File: src/rtl/branch_predictor_pkg.sv
// Shared types for the branch predictor: counter encodings, default table size and
// the record carried through the F->D and D->E pipeline registers.
package branch_predictor_pkg;

    typedef enum logic [1:0] {
        SNT = 2'd0,
        WNT = 2'd1,
        WT  = 2'd2,
        ST  = 2'd3
    } ctr_e;

    localparam int DEFAULT_IDX_BITS = 4;

    typedef struct packed {
        logic        pred_taken;
        logic [31:0] pred_target;
        logic [31:0] pc;
    } pipe_rec_t;

endpackage

File: src/rtl/branch_predictor_if.sv
// Fetch-side lookup and execute-side resolution signals of the branch predictor.
// The pipeline/hazard logic is the master; the predictor is the slave.
interface branch_predictor_if;
    logic [31:0] PCF;
    logic        StallF;
    logic        StallD;
    logic        FlushD;
    logic        FlushE;
    logic        BranchE;
    logic        BranchTakenE;
    logic [31:0] BranchTargetE;
    logic        PredTakenF;
    logic [31:0] PredTargetF;
    logic        MispredictE;
    logic [31:0] CorrectPCE;

    modport master (
        output PCF, StallF, StallD, FlushD, FlushE, BranchE, BranchTakenE, BranchTargetE,
        input  PredTakenF, PredTargetF, MispredictE, CorrectPCE
    );

    modport slave (
        input  PCF, StallF, StallD, FlushD, FlushE, BranchE, BranchTakenE, BranchTargetE,
        output PredTakenF, PredTargetF, MispredictE, CorrectPCE
    );
endinterface

File: src/rtl/bp_sat_counter.sv
// Next-state logic of a 2-bit saturating direction counter.
module bp_sat_counter
    import branch_predictor_pkg::*;
(
    input  ctr_e ctr_i,
    input  logic taken_i,
    output ctr_e ctr_o
);

    always_comb begin
        ctr_o = ctr_i;
        if (taken_i) begin
            if (ctr_i != ST) ctr_o = ctr_e'(ctr_i + 2'd1);
        end else begin
            if (ctr_i != SNT) ctr_o = ctr_e'(ctr_i - 2'd1);
        end
    end

endmodule

File: src/rtl/branch_predictor.sv
// Direct-mapped BTB with 2-bit counters, prediction pipeline F->D->E and mispredict
// detection. Define BP_STATS_EN to add BranchCount/MispredCount statistics outputs.
module branch_predictor
    import branch_predictor_pkg::*;
#(
    parameter int IDX_BITS = DEFAULT_IDX_BITS
) (
    input  logic                     clk,
    input  logic                     reset,
    branch_predictor_if.slave        bp
`ifdef BP_STATS_EN
    ,
    output logic [15:0]              BranchCount,
    output logic [15:0]              MispredCount
`endif
);

    localparam int ENTRIES = 1 << IDX_BITS;
    localparam int TAG_W   = 30 - IDX_BITS;

    logic              valid_q  [ENTRIES];
    logic              valid_d  [ENTRIES];
    logic [TAG_W-1:0]  tag_q    [ENTRIES];
    logic [TAG_W-1:0]  tag_d    [ENTRIES];
    logic [31:0]       target_q [ENTRIES];
    logic [31:0]       target_d [ENTRIES];
    ctr_e              ctr_q    [ENTRIES];
    ctr_e              ctr_d    [ENTRIES];

    pipe_rec_t fd_q, fd_d, de_q, de_d;

    logic [IDX_BITS-1:0] f_idx, e_idx;
    logic [TAG_W-1:0]    f_tag, e_tag;
    logic                f_hit, e_hit;
    logic                pred_taken;
    logic [31:0]         pred_target;
    logic                mispredict;
    ctr_e                ctr_upd;

    assign f_idx = bp.PCF[IDX_BITS+1:2];
    assign f_tag = bp.PCF[31:IDX_BITS+2];
    assign e_idx = de_q.pc[IDX_BITS+1:2];
    assign e_tag = de_q.pc[31:IDX_BITS+2];

    // Outputs are forced to their idle values while reset is asserted, not just after it.
    always_comb begin
        f_hit       = valid_q[f_idx] && (tag_q[f_idx] == f_tag);
        pred_taken  = reset && f_hit && ctr_q[f_idx][1];
        pred_target = pred_taken ? target_q[f_idx] : bp.PCF + 32'd4;
        e_hit       = valid_q[e_idx] && (tag_q[e_idx] == e_tag);
        mispredict  = reset && bp.BranchE &&
                      ((bp.BranchTakenE != de_q.pred_taken) ||
                       (bp.BranchTakenE && (de_q.pred_target != bp.BranchTargetE)));
    end

    assign bp.PredTakenF  = pred_taken;
    assign bp.PredTargetF = pred_target;
    assign bp.MispredictE = mispredict;
    assign bp.CorrectPCE  = !reset ? 32'd4 :
                            (bp.BranchTakenE ? bp.BranchTargetE : de_q.pc + 32'd4);

    bp_sat_counter u_sat_counter (
        .ctr_i   (ctr_q[e_idx]),
        .taken_i (bp.BranchTakenE),
        .ctr_o   (ctr_upd)
    );

    // Flush beats stall on the decode register.
    always_comb begin
        fd_d = fd_q;
        if (bp.FlushD) begin
            fd_d = '0;
        end else if (!bp.StallD) begin
            fd_d = '{pred_taken: pred_taken, pred_target: pred_target, pc: bp.PCF};
        end
        de_d = bp.FlushE ? '0 : fd_q;
    end

    always_comb begin
        for (int i = 0; i < ENTRIES; i++) begin
            valid_d[i]  = valid_q[i];
            tag_d[i]    = tag_q[i];
            target_d[i] = target_q[i];
            ctr_d[i]    = ctr_q[i];
        end
        if (bp.BranchE) begin
            if (e_hit) begin
                ctr_d[e_idx] = ctr_upd;
                if (bp.BranchTakenE) target_d[e_idx] = bp.BranchTargetE;
            end else if (bp.BranchTakenE) begin
                valid_d[e_idx]  = 1'b1;
                tag_d[e_idx]    = e_tag;
                target_d[e_idx] = bp.BranchTargetE;
                ctr_d[e_idx]    = WT;
            end
        end
    end

    always_ff @(posedge clk) begin
        if (!reset) begin
            for (int i = 0; i < ENTRIES; i++) begin
                valid_q[i]  <= 1'b0;
                tag_q[i]    <= '0;
                target_q[i] <= '0;
                ctr_q[i]    <= WNT;
            end
            fd_q <= '0;
            de_q <= '0;
        end else begin
            for (int i = 0; i < ENTRIES; i++) begin
                valid_q[i]  <= valid_d[i];
                tag_q[i]    <= tag_d[i];
                target_q[i] <= target_d[i];
                ctr_q[i]    <= ctr_d[i];
            end
            fd_q <= fd_d;
            de_q <= de_d;
        end
    end

`ifdef BP_STATS_EN
    logic [15:0] branch_cnt_q, branch_cnt_d;
    logic [15:0] mispred_cnt_q, mispred_cnt_d;

    always_comb begin
        branch_cnt_d  = branch_cnt_q;
        mispred_cnt_d = mispred_cnt_q;
        if (bp.BranchE && (branch_cnt_q != 16'hFFFF)) branch_cnt_d = branch_cnt_q + 16'd1;
        if (mispredict && (mispred_cnt_q != 16'hFFFF)) mispred_cnt_d = mispred_cnt_q + 16'd1;
    end

    always_ff @(posedge clk) begin
        if (!reset) begin
            branch_cnt_q  <= '0;
            mispred_cnt_q <= '0;
        end else begin
            branch_cnt_q  <= branch_cnt_d;
            mispred_cnt_q <= mispred_cnt_d;
        end
    end

    assign BranchCount  = branch_cnt_q;
    assign MispredCount = mispred_cnt_q;
`endif

endmodule

File: src/flat_wrapper.sv
// flat-port wrapper written by rule: the top's interface ports become plain ports
module branch_predictor_flat import branch_predictor_pkg::*;
#(
    parameter int IDX_BITS = DEFAULT_IDX_BITS
)
  (clk, reset, bp_PCF, bp_StallF, bp_StallD, bp_FlushD, bp_FlushE, bp_BranchE, bp_BranchTakenE, bp_BranchTargetE, bp_PredTakenF, bp_PredTargetF, bp_MispredictE, bp_CorrectPCE);
  branch_predictor_if bp_i ();
  input  logic clk;
  input  logic reset;
  input wire logic [$bits(bp_i.PCF)-1:0] bp_PCF;
  input wire logic [$bits(bp_i.StallF)-1:0] bp_StallF;
  input wire logic [$bits(bp_i.StallD)-1:0] bp_StallD;
  input wire logic [$bits(bp_i.FlushD)-1:0] bp_FlushD;
  input wire logic [$bits(bp_i.FlushE)-1:0] bp_FlushE;
  input wire logic [$bits(bp_i.BranchE)-1:0] bp_BranchE;
  input wire logic [$bits(bp_i.BranchTakenE)-1:0] bp_BranchTakenE;
  input wire logic [$bits(bp_i.BranchTargetE)-1:0] bp_BranchTargetE;
  output wire logic [$bits(bp_i.PredTakenF)-1:0] bp_PredTakenF;
  output wire logic [$bits(bp_i.PredTargetF)-1:0] bp_PredTargetF;
  output wire logic [$bits(bp_i.MispredictE)-1:0] bp_MispredictE;
  output wire logic [$bits(bp_i.CorrectPCE)-1:0] bp_CorrectPCE;
  assign bp_i.PCF = bp_PCF;
  assign bp_i.StallF = bp_StallF;
  assign bp_i.StallD = bp_StallD;
  assign bp_i.FlushD = bp_FlushD;
  assign bp_i.FlushE = bp_FlushE;
  assign bp_i.BranchE = bp_BranchE;
  assign bp_i.BranchTakenE = bp_BranchTakenE;
  assign bp_i.BranchTargetE = bp_BranchTargetE;
  assign bp_PredTakenF = bp_i.PredTakenF;
  assign bp_PredTargetF = bp_i.PredTargetF;
  assign bp_MispredictE = bp_i.MispredictE;
  assign bp_CorrectPCE = bp_i.CorrectPCE;
  branch_predictor #(.IDX_BITS(IDX_BITS)) u_core (.clk(clk), .reset(reset), .bp(bp_i));
endmodule
File: config.mk
export PLATFORM = asap7
export DESIGN_NAME = branch_predictor_flat
export DESIGN_NICKNAME = d
export VERILOG_FILES = /design/src/rtl/branch_predictor_pkg.sv /design/src/rtl/branch_predictor_if.sv /design/src/rtl/bp_sat_counter.sv /design/src/rtl/branch_predictor.sv /design/src/flat_wrapper.sv
export SDC_FILE = /design/constraint.sdc
export NUM_CORES = 2
export LEC_CHECK = 0
export BUFFER_PORTS_ARGS = -buffer_cell BUFx2_ASAP7_75t_R
export CORE_AREA = 1.2 1.2 57.4 40.8
export CORNER = TC
export DETAILED_ROUTE_END_ITERATION = 6
export DIE_AREA = 0 0 58.6 42
export PLACE_DENSITY = 0.68
export SLEW_MARGIN = 20
export SYNTH_ARGS = -nofsm -noshare
export SYNTH_HDL_FRONTEND = slang
export SYNTH_SLANG_ARGS = --single-unit
File: constraint.sdc
# times in ps, capacitances in fF
create_clock -name clk -period 500 [get_ports clk]
set_input_delay 0 -clock clk [delete_from_list [all_inputs] [get_ports clk]]
set_output_delay 0 -clock clk [all_outputs]
set_load 1 [all_outputs]
**Word-level counts from Yosys, hierarchy flattened**

Memories as Yosys holds them, arrays and structs flattened. A register that Yosys moved wholly into a read port is not among the register bits.
Index checks and enable logic that the tools add are counted.

- Bits in writable memories: 976
- Memories: 4
- Register bits after elaboration: 130

Memories:

| name | depth | bits a word | read ports | clocked after memory_dff | write ports | RTL line | text |
|---|---|---|---|---|---|---|---|
| u_core.target_q | 16 | 32 | 17 | 0 | 16 | branch_predictor.sv:25 | `logic [31:0] target_q [ENTRIES];` |
| u_core.tag_q | 16 | 26 | 18 | 1 | 16 | branch_predictor.sv:23 | `logic [TAG_W-1:0] tag_q [ENTRIES];` |
| u_core.ctr_q | 16 | 2 | 18 | 1 | 16 | branch_predictor.sv:27 | `ctr_e ctr_q [ENTRIES];` |
| u_core.valid_q | 16 | 1 | 18 | 1 | 16 | branch_predictor.sv:21 | `logic valid_q [ENTRIES];` |

- Reduce and logical (&&, ||, !) cells: 12
- Multiplexer cells: 97
- Eq/ne operators: 5
- Bitwise operators: 70
- Order comparisons: 2
- $add $sub $neg: 4

Operators by type and width:

| operator | count |
|---|---|
| 416-bit 2-to-1 mux | 3 |
| 512-bit 2-to-1 mux | 2 |
| 32-bit 2-to-1 mux | 23 |
| 512-bit bitwise mux | 1 |
| 26-bit 2-to-1 mux | 17 |
| 416-bit bitwise mux | 1 |
| 32-bit demux with 4-bit select | 1 |
| 26-bit demux with 4-bit select | 1 |
| 32-bit by 3-bit adder with 32-bit output (second input constant) | 2 |
| 1-bit OR | 64 |
| 26-bit equality test | 2 |
| 16-bit 2-to-1 mux | 3 |
| 2-bit 2-to-1 mux | 20 |
| 32-bit bitwise mux | 1 |
| 32-bit != test | 1 |
| 16-bit OR | 2 |
| 1-bit 2-to-1 mux | 19 |
| 16-bit bitwise AND | 1 |
| 16-bit NOT | 1 |
| 4-bit 2-to-1 mux | 3 |
| 2-bit demux with 4-bit select | 1 |
| 1-bit logical AND | 8 |
| 5-bit greater-or-equal comparator (second input constant) | 1 |
| 5-bit by 1-bit < comparator with 1-bit output (second input constant) | 1 |
| 10 further kinds | 11 |

**Longest topological paths before layout**

- Depth after elaboration: 11
- Mapped depth: 17
- Mapped depth without buffers: 11

**Modules after synthesis**

From an unflattened synthesis, not the netlist that was laid out.

- Cells, all modules: 6859
- Area, all modules: 861.518 um^2

By module, submodules not included:

| module | sequential area each (um^2) | area each (um^2) | cells each | instances |
|---|---|---|---|---|
| branch_predictor | 322.510 | 861.197 | 6856 | 1 |
| bp_sat_counter | 0.000 | 0.321 | 3 | 1 |

**Worst setup path before layout**

Ideal clock, no wire load.

- Path kind: register to register
- From: register u_core.de_q[3] (netlist name)
- To: memory u_core.tag_q[5][1] (netlist name)
- Path slack: -44.6 ps
- Data required time: 479.9 ps
- Library setup time: 20.1 ps
- Arrival: 524.5 ps
- Period minus slack after synthesis: 544.6 ps
- Cell stages (with the launch flop): 17
- Cell sequence: DFFHQNx1 BUFx3 BUFx3 BUFx2 NAND2x1 OA211x2 OR3x1 AND2x2 AOI21x1 AND5x1 AND5x1 AND3x1 BUFx3 NOR2x1 BUFx2 NAND2x1 OA211x2

RTL lines:

| element | RTL line | text |
|---|---|---|
| start, declared | branch_predictor.sv:30 | `pipe_rec_t fd_q, fd_d, de_q, de_d;` |
| start signal, assigned | branch_predictor.sv:108 | `de_q <= '0;` |
| start signal, assigned | branch_predictor.sv:117 | `de_q <= de_d;` |
| end, declared | branch_predictor.sv:23 |  |

==> out/summary.log <==
qor: setup_path.cp.buffers_inverters 8
qor: timing.worst_slew_pin_slew 283 ps
qor: synthesis.ys.flop_type DFFHQNx1_ASAP7_75t_R
qor: setup_path.critical_path.max_stage_delay 74 ps
qor: min_path.min-delay-path-class primary input to flop
qor: outcome.outcome finished, violations left
qor: outcome.failed_checks setup timing
qor: floorplan.starting_density_of_the_core 39.8%
qor: route.drt-total-wl 30,000 um
qor: place.dp_slack -97.4 ps
qor: route.drt.antenna.violating_nets 0
qor: setup_path.critPathLaunchType flop
qor: setup_path.worst_path_max_delay_cell DFFHQNx3_ASAP7_75t_R
qor: clock_network.tritoncts.num_buffers 58
qor: timing.finalCriticalPeriod 631 ps
qor: clock_network.maximum_level_of_the_cts_h_tree 2
qor: synthesis.synthAdderAreaFrac 0.0298%
qor: timing.worst_slack -131 ps
qor: setup_path.worst_ep_required_time 596 ps
qor: place.dpl.cell_count 7,325
qor: floorplan.die-area 2460 um2
qor: clock_network.ctsRootBufferMaster BUFx16f_ASAP7_75t_R
qor: timing.timing.final.hold_violations 0
qor: timing.skew 20.6 ps
qor: timing.report.final.setup_viol 675
qor: synthesis.synthesis.instances 7,047
qor: synthesis.synth_top_area_cell DFFHQNx1_ASAP7_75t_R
qor: synthesis.synth_compound_gate_area_share 28.9%
qor: global_routing.grt_overflow_total 0
qor: synthesis.synth_top_area_share 36.7%
qor: finish.register_area 323 um2
qor: global_routing.grt_use_total 13.7%
qor: finish.layout.filler_cells 9,963
qor: floorplan.boundaryPins 138
qor: finish.antennaDiodeCount 0
qor: clock_network.clk-insertion-delay-late 107 ps
qor: route.via_per_inst 9.59
qor: synthesis.syn-num-nets 7,119
qor: finish.flow.area_growth_from_synthesis 12.8%
qor: finish.finish.cell_count_without_fillers 7,840
qor: floorplan.fp.dieW 58.6 um
qor: synthesis.synthArstFlopShare 0%
qor: clock_network.clkTransAtPathRegs 22 ps
qor: power_and_ir_drop.cellPowerDensity 5980 nW/um2
qor: job.max_cap_violations 0
qor: timing.rsz0062_at_grt yes
qor: route.via_count 75,200
qor: timing.final-max-slew-violation-count 0
qor: synthesis.synth.most_common_cell OA211x2_ASAP7_75t_R
qor: synthesis.ys_top_cells_by_count OA211x2_ASAP7_75t_R (1,401), NAND2x1_ASAP7_75t_R (1,195), DFFHQNx1_ASAP7_75t_R (1,106)
qor: global_routing.first_global_vias 61,000
qor: route.wl_per_cell 3.83 um
qor: synthesis.post_synth_instance_area 880 um2
qor: setup_path.crit_top_cell BUFx6f_ASAP7_75t_R
qor: global_routing.grt_first_pass_wirelength 40,800 um
qor: route.first_pass_iters 4
qor: synthesis.ys_seq_elements 1,106
qor: floorplan.core.rowCount 146
qor: timing.final.period_utilization 126%
qor: route.drcViolationCount 0
qor: synthesis.synth_simple_gate_area_share 24.1%
qor: setup_path.path_class flop to flop
qor: setup_path.timing.critical_path.to_type flop
qor: place.place.port_buffers 136
qor: floorplan.die_h 42 um
qor: clock_network.clock-sinks 1,106
qor: floorplan.placeable_core_region 2210 um2
qor: clock_network.clock_tree.buffer_depth 3
qor: timing.achievable-frequency 1580 MHz
qor: finish.finalNetCount 7,422
qor: synthesis.synthesis.yosys.warnings 1
qor: finish.footprint_of_the_multi_input_gates 482 um2
qor: power_and_ir_drop.power.static_leakage 1080 nW
qor: power_and_ir_drop.irDropWorstVdd 4.32 mV
qor: route.detail_route.iter0.violations 2,465
qor: global_routing.grt_max_degree 181
qor: synthesis.synth_xor_area_share 1.37%
qor: synthesis.yosysUniqueCellTypes 37
qor: synthesis.yosys-top-cells-area DFFHQNx1_ASAP7_75t_R (37%), OA211x2_ASAP7_75t_R (19%), NAND2x1_ASAP7_75t_R (12%)
qor: timing.slew_headroom 11.6%
qor: synthesis.synth_comb_area_leader compound AO/OA/AOI/OAI gates
qor: finish.drive_gt1_share 44.3%
qor: setup_path.worstPathArrival 728 ps
qor: setup_path.cp_cell_sequence BUFx3, BUFx12f, BUFx12f, BUFx6f, NAND2x1, OA211x2, OR3x1, AND3x1, OR3x1, AND5x1, AND5x1, AND3x4, BUFx12f, BUFx6f, NOR2x2, BUFx6f, BUFx6f, NAND2x1, OA211x2
qor: setup_path.path_max_fanout 18
qor: place.gp_congestion 0.640
qor: setup_path.path_delay_family simple AND/OR/NAND/NOR gates
qor: synthesis.syn-mean-instance-area 0.125 um2
qor: place.dp.final_hpwl 18,200 um
qor: synthesis.proportion_of_synthesized_chip_area_in_sequential_cells 36.7%
qor: clock_network.tritoncts done
==> worst min-delay path: cells and delay by family <==
| family | cells | cell delay [ps] |
|---|---|---|
| buf+inv | 2 | 53 |
| compound gates | 2 | 49 |
| simple gates | 1 | 13 |
==> cells by family (layout without fill, tap and decap cells) <==
group                      after synthesis  in the layout
xor gates and xnor gates                75             75
adders and majority gates                2              2
AOI/OAI and AO/OA                     2207           2207
DFF                                   1106           1106
and+or+nand+nor                       2385           2385
buffers and inverters                 1272           1625
==> power breakdown <==
part | switching (W) | internal (W) | total, W
logic | 0.000387 | 0.000322 | 0.000709
clock network | 0.00105 | 0.00151 | 0.00256
registers | 0.0000178 | 0.00264 | 0.00266
==> placed cells by master, fill, tap and decap left out, drive strengths merged, types with 58 or more instances in the layout <==
master	instances
XNOR2	58
DFFHQN	1106
OR3	424
AND2	283
OA211	1401
OA22	89
BUF	1103
NAND2	1195
AO21	349
OA21	146
NOR2	199
INV	515
AND3	86
==> metal layers <==
metal  part of all wire, %  vias to the layer above  routed length, um  track usage, %
M7                   0.077                        -                 23          0.0966
M1                       -                    25200                  -               -
M4                      22                      778               6640            7.97
M6                    0.38                        6                115          0.0601
M2                      33                    40800               9960            33.3
M3                      42                     8227              12600            24.4
M5                     2.2                       88                656            1.79
==> repair_timing <==
| item | CTS | global route |
|---|---|---|
| pin swaps | 32 | 16 |
| hold endpoints to repair | 665 | 0 |
| resized for setup | 286 | 71 |
| hold buffers | 248 | 0 |
| endpoints found under the setup margin | 514 | 688 |
| setup buffers | 62 | 29 |
| gates cloned | 49 | 16 |
==> per-stage QoR <==
| step | hold slack [ps] | power (W) | utilization [%] | setup TNS, ps | instance area (um2) |
|---|---|---|---|---|---|
| final | 13.2 | 0.00594 | 44.9 | -58464 | 992 |
| after global routing | 6.80 | 0.00600 | 44.9 | -59752 | 992 |
| after CTS | 0.133 | 0.00589 | 44.4 | -43671 | 981 |
| after detailed placement | 32.5 | 0.00339 | 40.8 | -39229 | 901 |
| after global placement | 32.1 | 0.00339 | 40.7 | -38237 | 901 |
| after floorplan | 13.2 | 0.00325 | - | -2111 | 881 |
==> flip-flops by register name, indices dropped and copies added (netlist names) <==
signal,count
u_core.target_q,512
u_core.tag_q,416
u_core.de_q,65
u_core.fd_q,65
u_core.ctr_q,32
u_core.valid_q,16
==> worst paths after layout <==
| path | slack (ps) | cells after the start | start | end |
|---|---|---|---|---|
| max | -131 | 19 | u_core.de_q[3] | u_core.tag_q[8][23] |
| min | 13 | 5 | bp_BranchE | u_core.ctr_q[7][1] |
| max reg2reg | -131 | 19 | u_core.de_q[3] | u_core.tag_q[8][23] |
| min reg2reg | 46 | 1 | u_core.fd_q[61] | u_core.de_q[61] |
==> final cells by class <==
| cell class | instances | area share (%) |
|---|---|---|
| Timing Repair Buffer | 1019 | 11.6 |
| Tap cell | 440 | 1.29 |
| Inverter | 496 | 2.21 |
| Sequential cell | 1106 | 32.5 |
| Clock inverter | 26 | 0.497 |
| Clock buffer | 84 | 3.28 |
| Multi-Input combinational cell | 4669 | 48.6 |
Power figures use the tool's default switching activity.
